==> src/rtl/hazard_pkg.sv <==
// Shared types for the pipeline hazard controller.
// HAZARD_PERF_CNT_EN adds stall/flush perf counters to hazard_controller.
package hazard_pkg;

  localparam int REG_ADDR_W = 5;

  typedef enum logic {
    RUN,
    MD_WAIT
  } hazard_state_t;

  typedef struct packed {
    logic pc_en;
    logic if_id_en;
    logic id_ex_en;
    logic if_id_flush;
    logic id_ex_flush;
    logic ex_mem_flush;
  } hazard_ctrl_t;

  localparam hazard_ctrl_t CTRL_RUN    = hazard_ctrl_t'(6'b111_000);
  localparam hazard_ctrl_t CTRL_FREEZE = hazard_ctrl_t'(6'b000_001);
  localparam hazard_ctrl_t CTRL_BRANCH = hazard_ctrl_t'(6'b111_110);
  localparam hazard_ctrl_t CTRL_LDUSE  = hazard_ctrl_t'(6'b001_010);
  localparam hazard_ctrl_t CTRL_RESET  = hazard_ctrl_t'(6'b111_111);

  function automatic logic load_use(
    input logic [REG_ADDR_W-1:0] rs1,
    input logic [REG_ADDR_W-1:0] rs2,
    input logic                  rs1_used,
    input logic                  rs2_used,
    input logic [REG_ADDR_W-1:0] rd,
    input logic                  mem_read
  );
    return mem_read && (rd != '0) &&
           ((rs1_used && rs1 == rd) || (rs2_used && rs2 == rd));
  endfunction

endpackage

==> src/rtl/md_stall_counter.sv <==
// EX-occupancy counter for multi-cycle MUL/DIV; flags the final cycle.
module md_stall_counter
  import hazard_pkg::*;
#(
  parameter int MD_LATENCY = 32,
  parameter int W = $clog2(MD_LATENCY) + 1
) (
  input  logic         clk,
  input  logic         reset,
  input  logic         load,
  input  logic         advance,
  input  logic         clear,
  output logic         tc,
  output logic [W-1:0] md_cnt
);

  always_ff @(posedge clk) begin
    if (reset || clear)
      md_cnt <= '0;
    else if (load)
      md_cnt <= W'(1);
    else if (advance)
      md_cnt <= md_cnt + W'(1);
  end

  assign tc = (md_cnt == W'(MD_LATENCY - 1));

endmodule

==> src/rtl/hazard_controller.sv <==
// Load-use stall, branch flush and MUL/DIV freeze sequencing.
// Optional perf counters when HAZARD_PERF_CNT_EN is defined.
module hazard_controller
  import hazard_pkg::*;
#(
  parameter int MD_LATENCY = 32
) (
  input  logic                  clk,
  input  logic                  reset,
  input  logic [REG_ADDR_W-1:0] rs1_addr_ID,
  input  logic [REG_ADDR_W-1:0] rs2_addr_ID,
  input  logic                  rs1_used_ID,
  input  logic                  rs2_used_ID,
  input  logic [REG_ADDR_W-1:0] rd_addr_EX,
  input  logic                  mem_read_EX,
  input  logic                  muldiv_EX,
  input  logic                  branch_taken_EX,
  output logic                  pc_en,
  output logic                  if_id_en,
  output logic                  id_ex_en,
  output logic                  if_id_flush,
  output logic                  id_ex_flush,
  output logic                  ex_mem_flush,
  output logic                  md_busy,
`ifdef HAZARD_PERF_CNT_EN
  output logic [31:0]           stall_cycles,
  output logic [31:0]           flush_events,
`endif
  output logic                  md_done
);

  localparam int CW = $clog2(MD_LATENCY) + 1;

  hazard_state_t state;
  hazard_ctrl_t  ctrl;
  logic          tc;
  logic [CW-1:0] md_cnt;
  logic          ld_use;
  logic          in_run;
  logic          in_wait;
  logic          br_flush;

  assign in_run  = (state == RUN);
  assign in_wait = (state == MD_WAIT);
  assign ld_use  = load_use(rs1_addr_ID, rs2_addr_ID, rs1_used_ID,
                            rs2_used_ID, rd_addr_EX, mem_read_EX);

  md_stall_counter #(
    .MD_LATENCY(MD_LATENCY),
    .W(CW)
  ) u_cnt (
    .clk(clk),
    .reset(reset),
    .load(in_run && muldiv_EX),
    .advance(in_wait && !tc),
    .clear(in_wait && tc),
    .tc(tc),
    .md_cnt(md_cnt)
  );

  always_ff @(posedge clk) begin
    if (reset) begin
      state <= RUN;
    end else begin
      unique case (state)
        RUN:     if (muldiv_EX) state <= MD_WAIT;
        MD_WAIT: if (tc) state <= RUN;
        default: state <= RUN;
      endcase
    end
  end

  always_comb begin
    ctrl     = CTRL_RUN;
    md_busy  = in_wait;
    md_done  = 1'b0;
    br_flush = 1'b0;
    if (reset) begin
      ctrl    = CTRL_RESET;
      md_busy = 1'b0;
    end else if (in_wait) begin
      if (tc) md_done = 1'b1;
      else    ctrl = CTRL_FREEZE;
    end else begin
      priority case (1'b1)
        muldiv_EX: ctrl = CTRL_FREEZE;
        branch_taken_EX: begin
          ctrl     = CTRL_BRANCH;
          br_flush = 1'b1;
        end
        ld_use:  ctrl = CTRL_LDUSE;
        default: ctrl = CTRL_RUN;
      endcase
    end
  end

  assign pc_en        = ctrl.pc_en;
  assign if_id_en     = ctrl.if_id_en;
  assign id_ex_en     = ctrl.id_ex_en;
  assign if_id_flush  = ctrl.if_id_flush;
  assign id_ex_flush  = ctrl.id_ex_flush;
  assign ex_mem_flush = ctrl.ex_mem_flush;

`ifdef HAZARD_PERF_CNT_EN
  always_ff @(posedge clk) begin
    if (reset) begin
      stall_cycles <= '0;
      flush_events <= '0;
    end else begin
      if (!ctrl.pc_en) stall_cycles <= stall_cycles + 32'd1;
      if (br_flush)    flush_events <= flush_events + 32'd1;
    end
  end
`else
  logic unused_ok;
  assign unused_ok = ^{md_cnt, br_flush};
`endif

endmodule

==> config.mk <==
export PLATFORM = asap7
export DESIGN_NAME = hazard_controller
export DESIGN_NICKNAME = d
export VERILOG_FILES = /design/src/rtl/hazard_pkg.sv /design/src/rtl/md_stall_counter.sv /design/src/rtl/hazard_controller.sv
export SDC_FILE = /design/constraint.sdc
export NUM_CORES = 1
export LEC_CHECK = 0
export BUFFER_PORTS_ARGS = -buffer_cell BUFx2_ASAP7_75t_R
export CORE_UTILIZATION = 48
export CORNER = TC
export DETAILED_ROUTE_END_ITERATION = 7
export GPL_TIMING_DRIVEN = 0
export PLACE_DENSITY = 0.77
export SLEW_MARGIN = 15
export SYNTH_ARGS = -nofsm -noshare
export SYNTH_HDL_FRONTEND = slang
export SYNTH_HIERARCHICAL = 1
export SYNTH_MINIMUM_KEEP_SIZE = 0
export SYNTH_SLANG_ARGS = --single-unit
==> constraint.sdc <==
# times in ps, capacitances in fF
create_clock -name clk -period 300 [get_ports clk]
set_input_delay 15 -clock clk [delete_from_list [all_inputs] [get_ports clk]]
set_output_delay 15 -clock clk [all_outputs]
set_load 5 [all_outputs]
# Word-level counts from Yosys, hierarchy flattened
# Cells that the tools add are included.
dict set report word_totals {
  ff_bits 7
  in_bits 22
  output_inout_bits 8
  elab_cells 36
}
dict set report classes {
  n_addsub 1
  n_eq_ne 3
  mux 15
  bitwise 1
  n_reduce_logical 13
}
# op count
set ops {}
lappend ops {{two-way mux 6 bit} 6}
lappend ops {{equality test 5 bit} 2}
lappend ops {{two-way mux 1 bit} 8}
lappend ops {{logical AND 1 bit} 7}
lappend ops {{adder 6 x 1 -> 6 bit, second input constant} 1}
lappend ops {{equality test 6 x 5 -> 1 bit, second input constant} 1}
lappend ops {{nonzero test 5 bit} 1}
lappend ops {{logical OR 1 bit} 2}
lappend ops {{case mux 1 bit (2 select lines)} 1}
lappend ops {{nonzero test 2 bit} 1}
lappend ops {{OR reduction 2 bit} 1}
lappend ops {{zero test 1 bit} 1}
lappend ops {{inverter 1 bit} 1}

# Logic depth before layout (Yosys ltp)
# Gate-level depths: netlist (run 1).
dict set report depth {
  word_depth 9
  ltp_mapped 7
  ltp_nobuf 6
}

# Cells and area by module
# Netlist (run 1), hierarchy kept.
# module instances cells_per_inst area_each_um2 seq_area_each_um2
set modules_own_cells {}
lappend modules_own_cells {md_stall_counter 1 37 4.811 1.750}
lappend modules_own_cells {hazard_controller 1 37 4.564 0.292}

# Worst setup path after synthesis (run 1)
# OpenSTA, ideal clock, no wires.
dict set report synth_path {
  path_type {register to output}
  from {register u_cnt.md_cnt[0]}
  to {output port pc_en}
  arrival_time_ps 261.7
  required_ps 285.0
  setup_slack_ps 23.3
  stages_incl_launch_ff 7
  path_buffers 1
  path_cell_list {DFFHQNx1 NOR2x1 AND3x1 NOR2x2 OAI21x1 OA21x2 BUFx2}
}
dict set report synth_via {
  elab_chain_len 4
}
# element line
set synth_lines {}
lappend synth_lines {{from (decl)} md_stall_counter.sv:14} ;# output logic [W-1:0] md_cnt
lappend synth_lines {{from (signal assigned)} md_stall_counter.sv:23} ;# md_cnt <= md_cnt + W'(1);
lappend synth_lines {{equality test 6 x 5 -> 1 bit} md_stall_counter.sv:26} ;# assign tc = (md_cnt == W'(MD_LATENCY - 1));
lappend synth_lines {{via tc} hazard_controller.sv:36} ;# logic tc;
lappend synth_lines {{two-way mux 6 bit} hazard_controller.sv:82} ;# if (tc) md_done = 1'b1;
lappend synth_lines {{two-way mux 6 bit} hazard_controller.sv:81} ;# end else if (in_wait) begin
lappend synth_lines {{two-way mux 6 bit} hazard_controller.sv:78} ;# if (reset) begin
lappend synth_lines {{to (decl)} hazard_controller.sv:18} ;# output logic pc_en,
# The timed path passes the listed nets, and every way through them passes these cells.

# Worst setup path after layout (run 1)
# Ends and elaborated chain as after synthesis.

==> flow_metrics.env, run 1 <==
export IMPL_period_share=0.9600
export IMPL_async_flop_share=0
export IMPL_hold_viol_final=0
export IMPL_synth_comb_area_leader="simple AND/OR/NAND/NOR gates"
export IMPL_path_cells="NOR2x2 > AND3x2 > AND2x2 > OR3x1 > OA21x2 > BUFx2 > BUFx2"
export IMPL_p_leak_nw=11.52
export IMPL_path_class="flop to primary output"
export IMPL_synth_cell_types=29
export IMPL_yosys_most_used_dff="DFFHQNx1"
export IMPL_die_y_um=6.419
export IMPL_synth_xor_area_frac=0.1913
export IMPL_antenna_cells=0
export IMPL_synth_fp_nets=96
export IMPL_seq_area_frac_synth=0.2177
export IMPL_cpMostUsedCell="BUFx2"
export IMPL_grt_max_degree=9
export IMPL_synthSimpleGateAreaFrac=0.3173
export IMPL_drc_errors=0
export IMPL_grt_pass1_vias=844
export IMPL_final_common_cell="BUFx2"
export IMPL_clkLatencyLatePin_ps=37
export IMPL_finalSetupTns_ps=0
export IMPL_die_area_um2=41.20
export IMPL_dr_first_iter_drc_count=14
export IMPL_path_clk_slew_ps=15
export IMPL_p_per_area_nw_per_um2=6559
export IMPL_cap_violations=0
export IMPL_grt_pass1_wl_um=331
export IMPL_grt_setup_unrepaired="false"
export IMPL_synth_seq_cells=7
export IMPL_cp_required_ps=285
export IMPL_drt_wirelength_per_cell_um=1.219
export IMPL_synth_fa_ha_area_frac=0
export IMPL_arrival_ps=273
export IMPL_num_io_pins=30
export IMPL_grt_usage=0.06138
export IMPL_drive_above_1_share=0.6228
export IMPL_cts_root_buf="BUFx2"
export IMPL_syn_cell_area_um2=9.375
export IMPL_dr_pass1_iters=2
export IMPL_end_kind="primary output"
export IMPL_synthCells=74
export IMPL_cp_start_kind="flop"
export IMPL_avgSynthCellArea_um2=0.1267
export IMPL_ant_nets=0
export IMPL_cp_max_fo=4
export IMPL_gp_congestion=0.4758
export IMPL_final_max_slew_violation_count=0
export IMPL_numCtsBuffers=3
export IMPL_cts_sinks=7
export IMPL_cts_tree="built"
export IMPL_vias_per_cell=5.329
export IMPL_start_util=0.4961
export IMPL_outcome="complete, no violations"
export IMPL_synth_warnings=33
export IMPL_utilization=0.7091
export IMPL_nets=137
export IMPL_port_buffers=29
export IMPL_clock_skew_ps=1.815
export IMPL_die_w_um=6.419
export IMPL_hold_buffers=0
export IMPL_core_um2=18.90
export IMPL_grt_overflow=0
export IMPL_worst_pin_slew_ps=45.08
export IMPL_cts_htree_levels=1
export IMPL_clockBufferDepth=2
export IMPL_rows=16
export IMPL_postRouteWirelength_um=178
export IMPL_ir_worst_vdd_v=0.002375
export IMPL_min_period_ps=288.0
export IMPL_slowest_delay_ps=63
export IMPL_setup_viol=0
export IMPL_crit_slowest_cell="DFFHQNx1"
export IMPL_hold_path_class="input pin to flop"
export IMPL_syn2layout_area_growth_pct=42.92
export IMPL_relSlewSlack=0.8591
export IMPL_vias=778
export IMPL_max_freq_mhz=3472
export IMPL_hpwl_um=148.3
export IMPL_layout_common_cells="BUFx2 (34), INVx1 (11), XNOR2x2 (9), BUFx3 (8), DFFHQNx1 (7)"
export IMPL_synth_compound_area_frac=0.1897
==> worst paths after layout <==
path / startpoint / end / slack (ps) / cells past startpoint
setup / recovery: u_cnt/md_cnt[0] / pc_en / 12 / 7
hold / removal: reset / in_wait / 15 / 4
setup reg to reg: u_cnt/md_cnt[0] / u_cnt/md_cnt[3] / 58 / 6
hold reg to reg: u_cnt/md_cnt[5] / u_cnt/md_cnt[5] / 81 / 3
==> sequential cells by signal, summed over array words and instances (netlist names) <==
name          count
in_wait           1
u_cnt/md_cnt      6
==> area by class of cell <==
cell class / instances / area, um2
Buffer: 3 / 0.3062
Clock buffer: 4 / 0.2916
Fill cell: 109 / 5.497
Inverter: 11 / 0.4811
Multi-Input combinational cell: 53 / 6.619
Sequential cell: 7 / 2.041
Tap cell: 32 / 0.9331
Timing Repair Buffer: 36 / 2.726
==> metal layers <==
layer	vias up	global-route usage	wire (um)
M1	330	-	-
M2	378	0.1193	63
M3	48	0.1134	81
M4	22	0.02323	16
M5	0	0.04762	16
M6	0	0	0
M7	-	0	0
==> critical path: cells and delay by family (launching register included) <==
| family | cells | cell delay (ps) |
|---|---|---|
| and+or+nand+nor | 4 | 102 |
| DFF | 1 | 63 |
| buffers and inverters | 2 | 44 |
| AOI/OAI and AO/OA | 1 | 25 |
==> synthesized netlist by cell type (3+ instances only) <==
cell	count	area [um2]
AND2x2	5	0.4374
INVx1	11	0.4811
OR3x1	3	0.2624
AO31x2	3	0.6998
DFFHQNx1	7	2.041
AND3x1	3	0.2624
AND4x1	3	0.3062
XNOR2x2	9	1.443
NOR2x1	4	0.3499
==> what timing repair did <==
| item | CTS | global route |
|---|---|---|
| resized for setup | 2 | 0 |
| setup buffers | 5 | 2 |
| endpoints found under the setup margin | 2 | 1 |
| pin swaps | 0 | 2 |
==> per-stage QoR <==
step / cell area (um2) / hold WS (ps) / total power, W / worst slack, ps / std cells
after floorplan: 9.375 / 27.10 / 0.00005328 / 23.29 / 74
after global placement: 12.42 / 55.16 / 0.00006319 / 16.22 / 135
after detailed placement: 12.42 / 55.99 / 0.00006332 / 16.95 / 135
after CTS: 13.22 / 13.79 / 0.00008785 / 3.350 / 144
after global routing: 13.40 / 12.94 / 0.00009163 / 0.8386 / 146
final: 13.40 / 14.83 / 0.00008789 / 11.99 / 146
==> power breakdown <==
group	internal [W]	switching (W)	leakage, nW
combinational	0.0000186	0.0000160	9.70
sequential	0.0000290	0.000000875	1.55
clock	0.0000134	0.0000100	0.273
==> logic make-up (layout without fill, tap and decap cells) <==
kind of cell,Yosys count,in the layout
AO/OA/AOI/OAI,13,13
AND/OR/NAND/NOR,29,29
XOR/XNOR,11,11
buffers and inverters,14,54
flip-flops,7,7
Note: power is estimated with default switching activity, not from simulation.
==> inputs of run 2 (changes only) <==
CORE_UTILIZATION = 43   (was 48)
PLACE_DENSITY = 0.73   (was 0.77)
TNS_END_PERCENT = 20   (was unset)
clock period = 254 ps   (was 300 ps; I/O delays follow)
==> flow_metrics.env, run 2 (synthesized netlist as in run 1, its figures left out) <==
export IMPL_grt_overflow=0
export IMPL_cts_sinks=7
export IMPL_drt_wirelength_per_cell_um=1.248
export IMPL_cts_htree_levels=1
export IMPL_slowest_delay_ps=59
export IMPL_grt_setup_unrepaired="true"
export IMPL_numCtsBuffers=3
export IMPL_hold_path_endpoint="in_wait"
export IMPL_vias=784
export IMPL_final_common_cell="BUFx2"
export IMPL_die_w_um=6.669
export IMPL_fin_hold_ws_ps=11.51
export IMPL_gp_congestion=0.4943
export IMPL_intPower_w=0.00007264
export IMPL_outcome="finished with violations"
export IMPL_regToRegSetupSlack_ps=-6
export IMPL_power_frac_seq=0.336
export IMPL_die_area_um2=44.48
export IMPL_r2r_start="u_cnt/md_cnt[4]"
export IMPL_antenna_cells=0
export IMPL_swShare=0.3089
export IMPL_p_comb_frac=0.395
export IMPL_num_io_pins=30
export IMPL_relSlewSlack=0.8618
export IMPL_violations="setup timing"
export IMPL_arrival_ps=262
export IMPL_reg2reg_to="u_cnt/md_cnt[3]"
export IMPL_instances_no_fill=149
export IMPL_p_leak_nw=13.05
export IMPL_nets=140
export IMPL_worstHoldStart="reset"
export IMPL_vias_per_cell=5.262
export IMPL_rows=16
export IMPL_cap_violations=0
export IMPL_dpl_cell_count=135
export IMPL_setup_viol=3
export IMPL_clkPwrFrac=0.269
export IMPL_stdcell_area_um2=14.04
export IMPL_path_class="flop to primary output"
export IMPL_cpMostUsedCell="BUFx6f"
export IMPL_grt_usage=0.06074
export IMPL_worst_pin_slew_ps=44.23
export IMPL_ir_worst_vdd_v=0.003543
export IMPL_switchingPower_w=0.00003247
export IMPL_die_y_um=6.669
export IMPL_hold_path_class="input pin to flop"
export IMPL_min_period_ps=274.4
export IMPL_path_clk_slew_ps=16
export IMPL_cts_tree="built"
export IMPL_layout_common_cells="BUFx2 (31), INVx1 (11), BUFx3 (11), XNOR2x2 (9), DFFHQNx1 (7)"
export IMPL_max_flop_register="u_cnt/md_cnt"
export IMPL_grt_pass1_vias=880
export IMPL_postRouteWirelength_um=186
export IMPL_drive_above_1_share=0.6325
export IMPL_core_um2=19.83
export IMPL_cp_max_fo=2
export IMPL_grt_pass1_wl_um=332
export IMPL_p_per_area_nw_per_um2=7488
export IMPL_largest_reg_flops=6
export IMPL_hpwl_um=155.9
export IMPL_syn2layout_area_growth_pct=49.77
export IMPL_end_kind="primary output"
export IMPL_reg2regPathDepth=8
export IMPL_ant_nets=0
export IMPL_period_share=1.080
export IMPL_hold_depth=4
export IMPL_max_freq_mhz=3645
export IMPL_grt_max_degree=9
export IMPL_drc_errors=0
export IMPL_place_area_um2=12.67
export IMPL_port_buffers=29
export IMPL_dr_first_iter_drc_count=22
export IMPL_dr_pass1_iters=2
export IMPL_cts_root_buf="BUFx2"
export IMPL_clkLatencyLatePin_ps=38
export IMPL_cp_required_ps=241
export IMPL_final_max_slew_violation_count=0
export IMPL_hold_buffers=0
export IMPL_crit_slowest_cell="DFFHQNx1"
export IMPL_clockBufferDepth=2
export IMPL_path_cells="NOR3x1 > AND3x4 > AND2x4 > OR3x1 > OA21x2 > BUFx6f > BUFx6f"
export IMPL_postLayoutSetupSlackWorst_ps=-20.38
export IMPL_cp_start_kind="flop"
export IMPL_clock_skew_ps=2.028
export IMPL_start_util=0.4728
export IMPL_hold_viol_final=0
-- run 2: metrics by stage --
step	setup TNS (ps)	util	power, W	setup WS (ps)
4_1_cts	-45.01	0.7000	0.0001055	-20.55
6_report	-39.10	0.7081	0.0001051	-20.38
3_5_place_dp	-54.71	0.6390	0.00007591	-20.90
3_3_place_gp	-52.00	0.6390	0.00007568	-21.00
5_1_grt	-70.23	0.7081	0.0001086	-27.06
2_1_floorplan	-6.362	-	0.00006395	-3.461
-- run 2: routing by layer --
metal	track usage	wire length [um]	vias to the layer above
M1	-	-	337
M2	0.1061	64	385
M3	0.1152	84	42
M4	0.03981	20	20
M5	0.04076	16	0
M6	0	0	0
M7	0	0	-
-- run 2: worst max path at each step --
stage	end	slack (ps)	startpoint
2_1_floorplan	u_cnt/md_cnt[3]	-3	u_cnt/md_cnt[0]
3_3_place_gp	pc_en	-21	u_cnt/md_cnt[0]
3_5_place_dp	pc_en	-21	u_cnt/md_cnt[0]
4_1_cts	pc_en	-21	u_cnt/md_cnt[2]
5_1_grt	pc_en	-27	u_cnt/md_cnt[2]
6_report	pc_en	-20	u_cnt/md_cnt[4]
-- run 2: area by class of cell --
type	count	area (um2)
multi-input cells	53	6.780
fillers	112	5.788
repair buffers	39	3.135
flip-flops and latches	7	2.041
well taps	32	0.9331
inverters	11	0.4811
plain buffers	3	0.3791
clock buffers	4	0.2916
-- run 2: power groups by stage --
stage	logic, W	registers [W]	clock network [W]
floorplan	0.0000272	0.0000368	0
global placement	0.0000388	0.0000369	0
detailed placement	0.0000390	0.0000369	0
CTS	0.0000417	0.0000353	0.0000284
global route	0.0000433	0.0000353	0.0000300
finish	0.0000415	0.0000353	0.0000283
-- run 2: worst max-delay path: cells and delay by family (launching register included) --
| family | cells | cell delay [ps] |
|---|---|---|
| buffers and inverters | 2 | 35 |
| AND/OR/NAND/NOR | 4 | 102 |
| flip-flops | 1 | 59 |
| AO/OA/AOI/OAI | 1 | 26 |
-- run 2: timing repair --
action | CTS | global route
pin swaps | 5 | 3
gates resized for setup | 4 | 3
cloned | 0 | 0
endpoints found under the setup margin | 7 | 7
setup buffers | 9 | 1
==> inputs of run 3 (changes only) <==
REMOVE_ABC_BUFFERS = 1   (was unset)
==> flow_metrics.env, run 3 (synthesized netlist as in run 1, its figures left out) <==
export IMPL_outcome="finished with violations"
export IMPL_violations="setup timing"
export IMPL_num_io_pins=30
export IMPL_core_um2=19.83
export IMPL_vias=817
export IMPL_place_area_um2=12.12
export IMPL_crit_family="simple AND/OR/NAND/NOR gates"
export IMPL_vias_per_cell=5.596
export IMPL_ant_nets=0
export IMPL_final_common_cell="BUFx2"
export IMPL_clkLatencyLatePin_ps=37
export IMPL_start_util=0.4728
export IMPL_dr_pass1_iters=1
export IMPL_postRouteWirelength_um=199
export IMPL_cap_violations=0
export IMPL_critPathBufInv=1
export IMPL_hpwl_um=154.7
export IMPL_period_share=1.050
export IMPL_min_period_ps=266.7
export IMPL_setup_viol=2
export IMPL_grt_pass1_vias=861
export IMPL_die_w_um=6.669
export IMPL_cp_max_fo=3
export IMPL_grt_setup_unrepaired="true"
export IMPL_path_cells="NOR3x1 > AND3x4 > AND2x4 > OR3x1 > OA21x2 > BUFx6f"
export IMPL_numCtsBuffers=3
export IMPL_port_buffers=29
export IMPL_nets=137
export IMPL_worst_pin_slew_ps=72.36
export IMPL_grt_pass1_wl_um=340
export IMPL_drc_errors=0
export IMPL_layout_common_cells="BUFx2 (31), INVx1 (11), BUFx3 (10), XNOR2x2 (9), DFFHQNx1 (7)"
export IMPL_hold_buffers=0
export IMPL_slowest_delay_ps=59
export IMPL_hold_viol_final=0
export IMPL_arrival_ps=254
export IMPL_cts_tree="built"
export IMPL_gp_congestion=0.4935
export IMPL_path_class="flop to primary output"
export IMPL_max_flop_register="u_cnt/md_cnt"
export IMPL_die_area_um2=44.48
export IMPL_postLayoutSetupSlackWorst_ps=-12.68
export IMPL_cts_root_buf="BUFx2"
export IMPL_stdcell_area_um2=13.79
export IMPL_end_kind="primary output"
export IMPL_max_freq_mhz=3750
export IMPL_path_clk_slew_ps=14
export IMPL_grt_usage=0.06257
export IMPL_utilization=0.6956
export IMPL_cts_sinks=7
export IMPL_final_max_slew_violation_count=0
export IMPL_power_w=0.0001042
export IMPL_hold_path_class="input pin to flop"
export IMPL_drt_wirelength_per_cell_um=1.363
export IMPL_crit_slowest_cell="DFFHQNx1"
export IMPL_die_y_um=6.669
export IMPL_antenna_cells=0
export IMPL_cp_required_ps=241
export IMPL_cp_start_kind="flop"
export IMPL_largest_reg_flops=6
export IMPL_ir_worst_vdd_v=0.003444
export IMPL_syn2layout_area_growth_pct=47.12
export IMPL_clockBufferDepth=2
export IMPL_dr_first_iter_drc_count=0
export IMPL_p_per_area_nw_per_um2=7555
export IMPL_cts_htree_levels=1
export IMPL_grt_max_degree=7
export IMPL_p_leak_nw=12.25
export IMPL_rows=16
export IMPL_drive_above_1_share=0.6316
export IMPL_clock_skew_ps=1.931
export IMPL_grt_overflow=0
export IMPL_relSlewSlack=0.7739
==> run 3: cell types whose count changed in the layout (fill, tap and decap cells not counted), sizes merged <==
cell / change
BUF: -3
==> run 3: worst min-delay path, cell delays in order <==
cell	delay [ps]
BUFx2	23
NOR2x1	14
OA21x2	15
==> run 3: cell type report <==
cell class | instances | area, um2
clock buffers | 4 | 0.2916
flip-flops and latches | 7 | 2.041
inverters | 11 | 0.4811
repair buffers | 39 | 3.135
multi-input cells | 53 | 6.911
fillers | 121 | 6.036
well taps | 32 | 0.9331
==> run 3: power breakdown <==
group | switching, W | leakage [nW] | internal, W | total [W]
clock network | 0.0000116 | 0.273 | 0.0000158 | 0.0000274
registers | 0.00000192 | 1.55 | 0.0000343 | 0.0000362
logic | 0.0000186 | 10.4 | 0.0000220 | 0.0000406
total | 0.0000321 | 12.2 | 0.0000721 | 0.000104
==> run 3: final timing paths <==
kind                    from               to  slack, ps  cells past startpoint
max reg2reg  u_cnt/md_cnt[2]  u_cnt/md_cnt[3]          3                      7
min reg2reg  u_cnt/md_cnt[5]  u_cnt/md_cnt[5]         84                      3
min                    reset  u_cnt/md_cnt[0]         16                      3
max          u_cnt/md_cnt[2]         if_id_en        -13                      6
==> run 3: metal layers <==
metal  wire, um  global-route usage
M2           63              0.1085
M3           98              0.1278
M4           16             0.03107
M5           20             0.04076
M6            0                   0
M7            0                   0
==> run 3: what timing repair did <==
action                     4_1_cts  5_1_grt
gates cloned                     0        0
pin swaps                        5        1
setup endpoints to repair        8        3
gates resized for setup         11        0
setup buffers                   10        0
==> run 3: through the flow <==
step / instances / worst slack, ps / setup TNS [ps] / hold WS (ps)
after global placement: 132 / -23.27 / -68.92 / 53.51
after detailed placement: 132 / -23.39 / -70.16 / 53.40
after global routing: 146 / -20.22 / -45.08 / 14.87
after floorplan: 71 / -15.83 / -40.04 / 24.80
after CTS: 146 / -10.87 / -21.73 / 14.69
final: 146 / -12.68 / -25.34 / 16.09
